### src/rtl/booth_dot_accumulator.sv
// ============================================================================
// booth_dot_accumulator
//
// Sequential dot-product stage wrapped around an external combinational 4x4
// radix-4 Booth multiplier. Operand pairs are accepted over a valid/ready
// handshake and registered onto the multiplier inputs. The 8-bit product
// that comes back is sign-extended and accumulated over LEN pairs. The sum is
// then presented over an output valid/ready handshake.
//
// Parameters
//   LEN    operand pairs per dot product (1..255)
//   ACC_W  signed accumulator / result width in bits (8..32)
//
// Ports
//   clk           in   single clock, rising edge
//   rst_n         in   asynchronous active-low reset
//   in_valid      in   operand pair valid
//   in_ready      out  block can accept a pair (high only in ACC)
//   in_mr         in   [3:0] multiplier operand, two's complement
//   in_md         in   [3:0] multiplicand operand, two's complement
//   mult_mr       out  [3:0] registered operand to multiplier MR input
//   mult_md       out  [3:0] registered operand to multiplier MD input
//   mult_product  in   [7:0] product, combinational from mult_mr/mult_md
//   out_valid     out  result valid (high only in DONE)
//   out_ready     in   consumer accepts the result
//   out_sum       out  [ACC_W-1:0] signed accumulated sum
//   out_ovf       out  sticky signed-overflow flag for this result
// ============================================================================
module booth_dot_accumulator #(
    parameter int unsigned LEN   = 4,
    parameter int unsigned ACC_W = 12
) (
    input  logic             clk,
    input  logic             rst_n,
    input  logic             in_valid,
    output logic             in_ready,
    input  logic [3:0]       in_mr,
    input  logic [3:0]       in_md,
    output logic [3:0]       mult_mr,
    output logic [3:0]       mult_md,
    input  logic [7:0]       mult_product,
    output logic             out_valid,
    input  logic             out_ready,
    output logic [ACC_W-1:0] out_sum,
    output logic             out_ovf
);

    localparam int unsigned CNT_W = (LEN < 2) ? 1 : $clog2(LEN + 1);

    // Parameter legality is checked at elaboration time.
    if (LEN < 1 || LEN > 255) begin : g_bad_len
        $error("booth_dot_accumulator: LEN must be in 1..255");
    end
    if (ACC_W < 8 || ACC_W > 32) begin : g_bad_accw
        $error("booth_dot_accumulator: ACC_W must be in 8..32");
    end

    typedef enum logic [1:0] {
        ACC   = 2'd0,
        DRAIN = 2'd1,
        DONE  = 2'd2
    } state_t;

    state_t             r_state;
    state_t             w_state_nxt;

    logic [ACC_W-1:0]   r_acc;
    logic [CNT_W-1:0]   r_cnt;
    logic               r_pend;
    logic               r_ovf;
    logic [3:0]         r_mult_mr;
    logic [3:0]         r_mult_md;

    logic               w_in_fire;
    logic               w_out_fire;
    logic [CNT_W-1:0]   w_cnt_inc;
    logic               w_last;
    logic [ACC_W-1:0]   w_prod_ext;
    logic [ACC_W-1:0]   w_sum;
    logic               w_add_ovf;

    // ------------------------------------------------------------------
    // Handshake and arithmetic helpers
    // ------------------------------------------------------------------
    assign w_in_fire  = in_valid  && (r_state == ACC);
    assign w_out_fire = out_ready && (r_state == DONE);
    assign w_cnt_inc  = r_cnt + CNT_W'(1);
    assign w_last     = (w_cnt_inc == CNT_W'(LEN));

    // Size cast of a signed operand sign-extends from bit 7.
    assign w_prod_ext = ACC_W'($signed(mult_product));
    assign w_sum      = r_acc + w_prod_ext;

    // Signed overflow: both addends share a sign the result does not.
    assign w_add_ovf  = (r_acc[ACC_W-1] == w_prod_ext[ACC_W-1]) &&
                        (w_sum[ACC_W-1] != r_acc[ACC_W-1]);

    // ------------------------------------------------------------------
    // FSM: state register
    // ------------------------------------------------------------------
    always_ff @(posedge clk or negedge rst_n) begin
        if (!rst_n) begin
            r_state <= ACC;
        end else begin
            r_state <= w_state_nxt;
        end
    end

    // ------------------------------------------------------------------
    // FSM: next state and handshake outputs
    // ------------------------------------------------------------------
    always_comb begin
        w_state_nxt = r_state;
        in_ready    = 1'b0;
        out_valid   = 1'b0;
        case (r_state)
            ACC: begin
                in_ready = 1'b1;
                if (w_in_fire && w_last) begin
                    w_state_nxt = DRAIN;
                end
            end
            DRAIN: begin
                w_state_nxt = DONE;
            end
            DONE: begin
                out_valid = 1'b1;
                if (w_out_fire) begin
                    w_state_nxt = ACC;
                end
            end
            default: begin
                w_state_nxt = ACC;
            end
        endcase
    end

    // ------------------------------------------------------------------
    // Datapath: operand capture, accumulation, counters, overflow
    // ------------------------------------------------------------------
    // The product of the pair captured on the previous edge is summed on
    // the same edge the next pair is captured; r_pend marks that a product
    // is still owed so gaps in in_valid never add a product twice.
    always_ff @(posedge clk or negedge rst_n) begin
        if (!rst_n) begin
            r_acc     <= '0;
            r_cnt     <= '0;
            r_pend    <= 1'b0;
            r_ovf     <= 1'b0;
            r_mult_mr <= '0;
            r_mult_md <= '0;
        end else begin
            case (r_state)
                ACC: begin
                    if (r_pend) begin
                        r_acc <= w_sum;
                        r_ovf <= r_ovf | w_add_ovf;
                    end
                    if (w_in_fire) begin
                        r_mult_mr <= in_mr;
                        r_mult_md <= in_md;
                        r_pend    <= 1'b1;
                        r_cnt     <= w_cnt_inc;
                    end else begin
                        r_pend    <= 1'b0;
                    end
                end
                DRAIN: begin
                    r_acc  <= w_sum;
                    r_ovf  <= r_ovf | w_add_ovf;
                    r_pend <= 1'b0;
                end
                DONE: begin
                    if (w_out_fire) begin
                        r_acc <= '0;
                        r_cnt <= '0;
                        r_ovf <= 1'b0;
                    end
                end
                default: begin
                    r_pend <= 1'b0;
                end
            endcase
        end
    end

    assign mult_mr = r_mult_mr;
    assign mult_md = r_mult_md;
    assign out_sum = r_acc;
    assign out_ovf = r_ovf;

endmodule

### config.mk
export PLATFORM = asap7
export DESIGN_NAME = booth_dot_accumulator
export DESIGN_NICKNAME = d
export VERILOG_FILES = /design/src/rtl/booth_dot_accumulator.sv
export SDC_FILE = /design/constraint.sdc
export NUM_CORES = 1
export LEC_CHECK = 0
export ABC_AREA = 1
export BUFFER_PORTS_ARGS = -buffer_cell BUFx4_ASAP7_75t_R
export CAP_MARGIN = 20
export CORE_AREA = 1.5 1.5 9.6 9.8
export CORNER = TC
export CTS_BUF_LIST = BUFx8_ASAP7_75t_R
export DETAILED_ROUTE_END_ITERATION = 12
export DIE_AREA = 0 0 11.1 11.3
export SLEW_MARGIN = 25
export SYNTH_ARGS = -nofsm -noshare
export SYNTH_HDL_FRONTEND = slang
export SYNTH_SLANG_ARGS = --single-unit
### constraint.sdc
# times in ps, capacitances in fF
create_clock -name clk -period 500 [get_ports clk]
set_clock_uncertainty 15 [all_clocks]
set_input_delay 150 -clock clk [delete_from_list [all_inputs] [get_ports clk]]
set_output_delay 150 -clock clk [all_outputs]
set_load 1 [all_outputs]
==> impl_metrics.csv, run 1 <==
group,metric,value,unit
status,outcome,"completed",
die,die-area,125,µm²
clocking,clock_sink_count,27,
timing,setup_tns,0,ps
die,fp.dieW,11.1,µm
grt,grt_pass1_wl,799,µm
hold_path,hold_class,"flip-flop to flip-flop",
synthesis,ys.warnings.count,1,
worst_setup_path,end_kind,"output port",
final_layout,final_cell_mix,"42 x BUFx4, 37 x INVx1, 27 x NOR2x1, 27 x DFFASRHQNx1, 27 x TIEHIx1",
grt,grt_max_degree,28,
clocking,numCtsBuffers,3,
grt,grt_pass1_vias,1744,
route,drc,0,
die,io_pins,43,
pwr,powerDensity,13700,mW/mm²
worst_setup_path,r2r_cells,7,
synthesis,yosysUniqueCellTypes,29,
pwr,power.leakage,21.5,nW
clocking,postCtsSetupRepairBufs,0,
pwr,ir_drop,2.55,mV
timing,slew_headroom,69.5,%
clocking,htreeDepth,1,
pwr,p_clk_share,9.1,%
place,place.gp.congestion,0.542,
worst_setup_path,cp.arrival,194,ps
clocking,holdBufCountCts,0,
worst_setup_path,path_class,"flip-flop to output port",
clocking,cts_tree,"built",
pwr,power.switching,0.192,mW
final_layout,final_common_cell,"BUFx4",
timing,setup_viol,0,
synthesis,yosys-top-cells-area,"DFFASRHQNx1 40%, NOR2x1 9.2%, AO21x1 6.8%",
die,row_count,30,
route,dr.first_iter.drc_count,29,
route,postRouteAntennaNets,0,
synthesis,seq_area_frac_synth,39.8,%
final_layout,seq_area,10.2,µm²
die,initial_core_util,39.5,%
route,vias,1802,
synthesis,synth_area_per_cell,0.131,µm²
worst_setup_path,crit_start,"r_state[0]",
worst_setup_path,cp.required,335,ps
worst_setup_path,rr_startpoint,"r_state[1]",
die,die_y,11.3,µm
run,max_cap_viol_count,0,
pwr,combPwrFrac,61.5,%
clocking,cts_max_path_buffers,2,
route,first_pass_iters,4,
route,wire_per_inst,1.48,µm
timing,worst_slew_pin_slew,97.5,ps
clocking,ctsResizeCount,0,
place,dp_slack,88.0,ps
route,via_per_inst,5.53,
worst_setup_path,rrSetupSlack,181,ps
timing,max_freq,2.79,GHz
timing,period_minus_slack,359,ps
final_layout,insertedDiodeCount,0,
worst_setup_path,worst-path-max-fanout,5,
timing,min_period_over_period,71.7,%
pwr,swShare,42.3,%
pwr,pwr-share-seq,29.5,%
place,place_hpwl,394,µm
synthesis,synth_top_cell_by_area,"DFFASRHQNx1",
final_layout,fillCellCount,366,
final_layout,final_nets,288,
synthesis,syn_inst,197,
timing,timing_hold_violations_final,0,
route,wirelength,481,µm
timing,rsz0062_at_grt,"false",
pwr,intPower,0.262,mW
clocking,clk_pin_slew,18,ps
final_layout,drive_gt1_share,29.7,%
worst_setup_path,startpoint_type,"flip-flop",
timing,worst_slack,141,ps
grt,track_usage,4.91,%
final_layout,multi_input_area,13.1,µm²
die,core-area,65.2,µm²
synthesis,synth-seq-cells,27,
grt,grt.overflow.total,0,
worst_setup_path,rr_endpoint,"out_sum[0]",
synthesis,syn_area,25.7,µm²
place,portBuffers,42,
clocking,cts_root_buf,"BUFx8",
synthesis,post-synth-top-area-fraction,39.8,%
clocking,clock_latency,46,ps
timing,drv_slew,0,
final_layout,area_growth_syn_to_layout,29.0,%
worst_setup_path,crit_path_end,"out_valid",
cells in the mapped netlist:
cell type     n
INVx1        37
DFFASRHQNx1  27
NOR2x1       27
AO21x1       20
NAND2x1      12
AOI21x1      11
OAI22x1       8
AND2x2        7
OAI21x1       7
XOR2x2        7
OA21x2        5
AND3x1        4
INVx2         3
XNOR2x2       3
AO32x1        2
AOI22x1       2
BUFx2         2
NAND2x2       2
AO22x1        1
BUFx3         1
BUFx6f        1
FAx1          1
INVx3         1
INVx4         1
MAJx2         1
NOR2x2        1
OR2x2         1
OR3x1         1
TIEHIx1       1
layout make-up:
| cell class | count | area share [%] |
|---|---|---|
| Clock buffer | 3 | 1.58 |
| Sequential cell | 27 | 30.8 |
| Inverter | 42 | 5.89 |
| Clock inverter | 1 | 0.176 |
| Timing Repair Buffer | 43 | 13.2 |
| Multi-Input combinational cell | 123 | 39.5 |
| Tie cell | 27 | 3.56 |
| Tap cell | 60 | 5.27 |
power groups by stage:
stage | logic (mW) | registers, mW | clock network (mW)
2_1_floorplan | 0.214 | 0.132 | 0
3_3_place_gp | 0.280 | 0.135 | 0
3_5_place_dp | 0.281 | 0.135 | 0
4_1_cts | 0.282 | 0.134 | 0.0420
5_1_grt | 0.295 | 0.136 | 0.0439
6_report | 0.279 | 0.133 | 0.0410
worst max-delay path, stage by stage (launching register included):
cell and delay, ps:
DFFASRHQNx1 73, INVx1 22, NOR2x1 20, BUFx4 32
routing by layer:
metal / wire (µm) / share of wire [%] / track usage, %
M3: 209 / 43 / 9.12
M4: 51 / 11 / 2.76
M2: 204 / 42 / 10.9
M7: 0 / 0 / 0
M5: 16 / 3.3 / 1.25
M6: 0 / 0 / 0
per-stage QoR:
step                      utilization [%]  instance area, µm²  total power, mW  hold WS, ps  std cells
after detailed placement             50.0                32.6            0.416         43.9        322
after global routing                 50.9                33.2            0.475         44.7        326
final                                50.9                33.2            0.453         42.7        326
after floorplan                         -                26.9            0.346         41.4        223
after CTS                            50.9                33.2            0.458         43.5        326
after global placement               50.0                32.6            0.415         43.2        322
state kept, by name, indices dropped and copies added (netlist names):
register,count
out_ovf,1
mult_mr,4
mult_md,4
r_pend,1
r_cnt,3
out_sum,12
r_state,2
worst min path at each step:
stage                  from      end  slack (ps)  cells after the start
finish              out_ovf  out_ovf          43                      1
global route        out_ovf  out_ovf          45                      1
CTS                 out_ovf  out_ovf          44                      1
detailed placement  out_ovf  out_ovf          44                      1
global placement    out_ovf  out_ovf          43                      1
floorplan           out_ovf  out_ovf          41                      1
kinds of logic (layout without fill, tap and decap cells):
kind of cell / count (synthesis) / in the layout / synth area share (%)
buf+inv: 46 / 89 / 9.07
flops: 27 / 27 / 39.8
xor+xnor: 10 / 10 / 6.24
simple gates: 55 / 55 / 19.4
other cells: 1 / 27 / 0.170
compound gates: 56 / 56 / 24.0
fa+ha+maj: 2 / 2 / 1.30
Power figures use the tool's default switching activity.
==> run 2, diff against run 1 <==
Settings changed: ABC_AREA 1 to 0, CORE_AREA 1.5 1.5 9.6 9.8 to 1.5 1.5 9.9 10.1, DIE_AREA 0 0 11.1 11.3 to 0 0 11.4 11.6.
Clock period 500 ps to 320 ps, I/O delays scaled along.
==> run 2 against run 1 <==
Compared with the run above:
- the flow now finishes with violations (setup timing)
- count of clock-buffer cells in the layout unchanged
- synthesized cell count up 6.1%
- hold slack lost 3.0 ps
- power rose by 76%
- first-iteration DRC count down 14%
- critical path depth rose by 6
- global-route usage up 0.56 points
- combinational power rose by 86%
- sequential power is 58% higher
- register-to-register slack worse by 230 ps
- sequential share of layout area fell by 4.2 points
- non-clock buffer count up 34
- critical endpoint is now out_sum[9]
==> impl_metrics.csv, run 2 <==
group,metric,value,unit
timing,setup_viol,8,
final_layout,insertedDiodeCount,0,
worst_setup_path,r2r_cells,9,
die,core-area,70.1,µm²
die,row_count,31,
clocking,clk_pin_slew,21,ps
final_layout,drive_gt1_share,45.9,%
grt,grt.overflow.total,0,
synthesis,synth_ff_type,"DFFASRHQNx1",
pwr,powerDensity,20700,mW/mm²
timing,max_freq,2.68,GHz
worst_setup_path,worst-path-max-fanout,6,
clocking,numCtsBuffers,3,
place,portBuffers,42,
pwr,finalPower,0.796,mW
timing,worst_slack,-53.6,ps
synthesis,synth_top_cell_by_area,"DFFASRHQNx1",
final_layout,area_growth_syn_to_layout,37.2,%
timing,min_period_over_period,117,%
grt,grtUsagem3,11.5,%
worst_setup_path,worstPathCellList,"INVx6 -> BUFx3 -> AOI22x1 -> OA211x2 -> OR5x1 -> AO32x1 -> AND5x1 -> OR3x1 -> AOI22x1",
pwr,ir_drop,6.23,mV
route,vias,2209,
die,fp.dieW,11.4,µm
die,initial_core_util,39.9,%
route,dr.first_iter.drc_count,25,
place,place_hpwl,463,µm
worst_setup_path,path_class,"flip-flop to flip-flop",
synthesis,ys.warnings.count,1,
synthesis,synth_area_per_cell,0.134,µm²
clocking,clock_latency,48,ps
clocking,cts_max_path_buffers,2,
synthesis,yosys-top-cells-area,"DFFASRHQNx1 37%, AO21x1 7.8%, AND2x2 6.3%",
synthesis,syn_area,28.0,µm²
synthesis,seq_area_frac_synth,36.6,%
die,io_pins,43,
die,die_y,11.6,µm
synthesis,yosys.cell_count.top_type,"DFFASRHQNx1",
route,first_pass_iters,2,
timing,drv_slew,0,
worst_setup_path,slowest_stage,"DFFASRHQNx1",
worst_setup_path,cp.required,333,ps
grt,grt_max_degree,28,
synthesis,syn_inst,209,
worst_setup_path,cp_num_cells,9,
worst_setup_path,startpoint_type,"flip-flop",
clocking,cts_root_buf,"BUFx8",
grt,busiest_layer,"M3",
timing,rsz0062_at_grt,"true",
timing,worst_slew_pin_slew,82.4,ps
route,drc,0,
synthesis,post-synth-top-area-fraction,36.6,%
synthesis,synth_top_cells_by_count,"27 x DFFASRHQNx1, 26 x INVx1, 25 x AO21x1, 20 x AND2x2, 14 x OAI21x1",
grt,grtUsagem2,11.1,%
worst_setup_path,path_delay_family,"simple AND/OR/NAND/NOR gates",
timing,slew_headroom,74.3,%
worst_setup_path,slowest_delay,78,ps
final_layout,final_nets,329,
status,outcome,"finished with violations",
route,wirelength,587,µm
timing,timing_hold_violations_final,0,
synthesis,synth-seq-cells,27,
grt,grt_pass1_wl,983,µm
grt,track_usage,5.48,%
place,place.gp.congestion,0.533,
timing,period_minus_slack,374,ps
place,dp_slack,-88.5,ps
clocking,clock_sink_count,27,
route,wire_per_inst,1.59,µm
final_layout,final_common_cell,"BUFx4",
status,violations,"setup timing",
final_layout,largest_reg_flops,12,
synthesis,yosysUniqueCellTypes,42,
worst_setup_path,end_kind,"flip-flop",
final_layout,final_cell_mix,"42 x BUFx4, 33 x BUFx3, 27 x DFFASRHQNx1, 27 x TIEHIx1",
grt,grt_pass1_vias,2181,
run,max_cap_viol_count,0,
clocking,cts_tree,"built",
route,postRouteAntennaNets,0,
final_layout,post-route-util,54.8,%
worst_setup_path,path_buf_inv,2,
worst_setup_path,cpMostUsedCell,"AOI22x1",
hold_path,hold_class,"input pin to async pin",
worst_setup_path,cp.arrival,387,ps
clocking,htreeDepth,1,
synthesis,async_reset_ff_share,100,%
die,die-area,132,µm²
pwr,power.leakage,28.6,nW
grt,grt_util_m4,2.26,%
route,via_per_inst,5.99,
run 2: changes by cell type in the layout (fill, tap and decap cells not counted), moves of 12 or more:
| cell | delta |
|---|---|
| AND2x2 | +12 |
| BUFx3 | +32 |
| INVx1 | -12 |
| NOR2x1 | -24 |
run 2: logic make-up (layout without fill, tap and decap cells):
group                    count (synthesis)  in the layout  share of synthesized area [%]
AO/OA/AOI/OAI                           70             70                           27.7
buffers and inverters                   42            114                           10.0
adder cells (fa/ha/maj)                  4              4                           2.14
XOR/XNOR                                 5              5                           2.87
flip-flops                              27             27                           36.6
AND/OR/NAND/NOR                         60             60                           20.6
other                                    1             27                          0.156
run 2: worst reg2reg max path, delay by kind of cell (launching register included):
family | cells | stage delay (ps)
AND/OR/NAND/NOR | 3 | 115
flip-flops | 1 | 78
buffers and inverters | 2 | 33
AO/OA/AOI/OAI | 4 | 114
run 2: worst paths after layout:
check | startpoint | to | slack (ps)
worst max-delay path | out_sum[0] | out_sum[9] | -54
worst min-delay path | rst_n | out_sum[10] | 40
worst max register to register | out_sum[0] | out_sum[9] | -54
worst min register to register | out_sum[11] | out_sum[11] | 43
max in group asynchronous | rst_n | mult_mr[2] | 227
min in group clk | out_sum[11] | out_sum[11] | 43
run 2: area by class of cell:
type                       count  area (µm²)
inverter                      33        1.82
tie                           27        1.18
multi-input combinational    139        15.3
clock inverter                 1      0.0875
timing repair buffer          77        7.46
clock buffer                   3       0.525
fill                         413        31.7
tap                           62        1.81
sequential                    27        10.2
run 2: per-layer routing:
layer	wire length, µm	up-vias
M3	292	103
M1	-	887
M7	0	-
M4	49	28
M6	0	0
M2	219	1191
M5	25	0
run 2: per-stage QoR:
stage / setup TNS [ps] / hold WS (ps) / cells / cell area (µm²)
after CTS: -261 / 41.3 / 367 / 38.2
after global placement: -579 / 42.4 / 361 / 37.3
final: -321 / 39.7 / 369 / 38.4
after detailed placement: -599 / 43.2 / 361 / 37.3
after floorplan: -309 / 39.9 / 235 / 29.5
after global routing: -390 / 41.4 / 369 / 38.4
run 2: repair_timing:
action                     CTS  global route
hold buffers                 0             0
gates resized for setup      1             0
setup buffers                2             2
pin swaps                    5            13
setup endpoints to repair    8             8
run 2: power breakdown:
group	internal (mW)	switching [mW]	total, mW
sequential	0.161	0.0483	0.210
combinational	0.285	0.234	0.519
clock	0.0337	0.0338	0.0675
==> run 3, diff against run 2 <==
Settings changed: CELL_PAD_IN_SITES_DETAIL_PLACEMENT set to 1, CELL_PAD_IN_SITES_GLOBAL_PLACEMENT set to 1, PLACE_DENSITY_LB_ADDON set to 0.1.
==> run 3 against run 2 <==
Compared with the run above:
- the run still ends with setup timing unresolved
- register-to-register slack improved by 2 ps
- critical path depth up 1
- maximum frequency is 0.60% higher
- wire length is 7.7% higher
- sequential power hardly changed
- highest routed layer unchanged
==> impl_metrics.csv, run 3 (same netlist as run 2, synthesis figures left out) <==
group,metric,value,unit
status,outcome,"finished with violations",
status,violations,"setup timing",
timing,timing_hold_violations_final,0,
place,dp_slack,-90.9,ps
place,portBuffers,42,
clocking,cts_tree,"built",
worst_setup_path,end_kind,"flip-flop",
die,die_y,11.6,µm
route,wire_per_inst,1.72,µm
route,first_pass_iters,2,
timing,max_freq,2.69,GHz
grt,grt_pass1_wl,1050,µm
final_layout,final_cell_mix,"42 x BUFx4, 31 x BUFx3, 27 x DFFASRHQNx1, 27 x TIEHIx1",
route,dr.first_iter.drc_count,39,
final_layout,final_nets,327,
final_layout,multi_input_area,15.3,µm²
timing,worst_slack,-51.4,ps
place,place_hpwl,506,µm
run,max_cap_viol_count,0,
clocking,numCtsBuffers,3,
pwr,combPwrFrac,65.3,%
final_layout,largest_reg_flops,12,
worst_setup_path,worst-path-max-fanout,4,
route,vias,2274,
pwr,ir_drop,3.75,mV
clocking,clk_pin_slew,20,ps
worst_setup_path,rr_endpoint,"out_sum[10]",
worst_setup_path,r2r_cells,10,
final_layout,drive_gt1_share,45.6,%
timing,min_period_over_period,116,%
timing,rsz0062_at_grt,"true",
die,row_count,31,
die,die-area,132,µm²
clocking,cts_root_buf,"BUFx8",
grt,grt.overflow.total,0,
final_layout,seq_area,10.2,µm²
pwr,power.leakage,28.4,nW
route,wirelength,632,µm
place,dp.cells,361,
die,io_pins,43,
timing,worst_slew_pin_slew,87.8,ps
route,via_per_inst,6.20,
route,drc,0,
grt,grt_pass1_vias,2315,
timing,slew_headroom,72.6,%
timing,period_minus_slack,371,ps
worst_setup_path,path_class,"flip-flop to flip-flop",
place,place.gp.congestion,0.538,
pwr,intPower,0.479,mW
worst_setup_path,rr_startpoint,"out_sum[0]",
hold_path,hold_class,"input pin to async pin",
pwr,pwr-share-seq,26.1,%
worst_setup_path,rrSetupSlack,-51,ps
pwr,power.switching,0.321,mW
grt,grt_max_degree,28,
die,initial_core_util,39.9,%
worst_setup_path,cp.arrival,386,ps
timing,setup_viol,7,
timing,setup_tns,-260,ps
final_layout,area_growth_syn_to_layout,36.6,%
final_layout,insertedDiodeCount,0,
worst_setup_path,startpoint_type,"flip-flop",
clocking,cts_max_path_buffers,2,
final_layout,final_cells,367,
clocking,htreeDepth,1,
timing,drv_slew,0,
final_layout,fillCellCount,521,
clocking,clock_latency,48,ps
pwr,p_clk_share,8.6,%
route,postRouteAntennaNets,0,
pwr,swShare,40.1,%
worst_setup_path,cp.required,335,ps
die,core-area,70.1,µm²
clocking,clock_sink_count,27,
grt,track_usage,5.84,%
final_layout,final_common_cell,"BUFx4",
pwr,powerDensity,20900,mW/mm²
die,fp.dieW,11.4,µm
[run 3: cell count changes in the layout (fill, tap and decap cells not counted)]
cell / change
BUFx3: -2
[run 3: how the worst max path moves through the flow]
stage | start | to | depth (start not counted)
2_1_floorplan | mult_product[0] | out_sum[10] | 9
3_3_place_gp | mult_product[2] | out_sum[9] | 9
3_5_place_dp | mult_product[2] | out_sum[9] | 9
4_1_cts | out_sum[0] | out_sum[10] | 10
5_1_grt | out_sum[0] | out_sum[10] | 10
6_report | out_sum[0] | out_sum[10] | 10
[run 3: area by class of cell]
class	count	area share (%)
flip-flops and latches	27	26.8
repair buffers	75	19.1
multi-input cells	139	39.9
clock buffers	3	1.37
well taps	62	4.73
tie cells	27	3.09
inverters	33	4.77
clock inverters	1	0.229
[run 3: what timing repair did]
| item | in CTS | in global routing |
|---|---|---|
| setup buffers | 1 | 1 |
| gates cloned | 0 | 0 |
| hold buffers | 0 | 0 |
| endpoints found under the setup margin | 7 | 9 |
| pin swaps | 4 | 2 |
| gates resized for setup | 1 | 0 |
[run 3: critical path, cell delays in order (launching register included)]
cell and delay [ps]:
DFFASRHQNx1 78, INVx6 15, AND2x4 21, FAx1 20, MAJx2 33, MAJx2 32
MAJx2 32, OA31x2 32, AND5x2 28, OR3x1 30, AOI22x1 15
[run 3: metrics by stage]
step	power (mW)	hold slack, ps	instance area, µm²	util [%]
6_report	0.800	40.5	38.2	54.5
5_1_grt	0.834	41.9	38.2	54.5
4_1_cts	0.803	42.3	38.1	54.4
3_5_place_dp	0.729	42.8	37.3	53.2
3_3_place_gp	0.723	42.1	37.3	53.2
2_1_floorplan	0.586	39.9	29.5	-
[run 3: routing by layer]
layer | global-route usage [%] | up-vias | wire (µm) | part of all wire [%]
M7 | 0 | - | 0 | 0
M6 | 0 | 0 | 0 | 0
M4 | 2.09 | 30 | 38 | 6.0
M5 | 1.79 | 0 | 28 | 4.4
M1 | - | 883 | - | -
M3 | 13.2 | 78 | 330 | 52
M2 | 11.1 | 1283 | 234 | 37
[run 3: power groups by stage]
stage | clock, mW | sequential [mW] | combinational (mW)
floorplan | 0 | 0.204 | 0.382
global placement | 0 | 0.213 | 0.510
detailed placement | 0 | 0.214 | 0.515
CTS | 0.0694 | 0.212 | 0.522
global route | 0.0713 | 0.212 | 0.550
finish | 0.0687 | 0.208 | 0.522
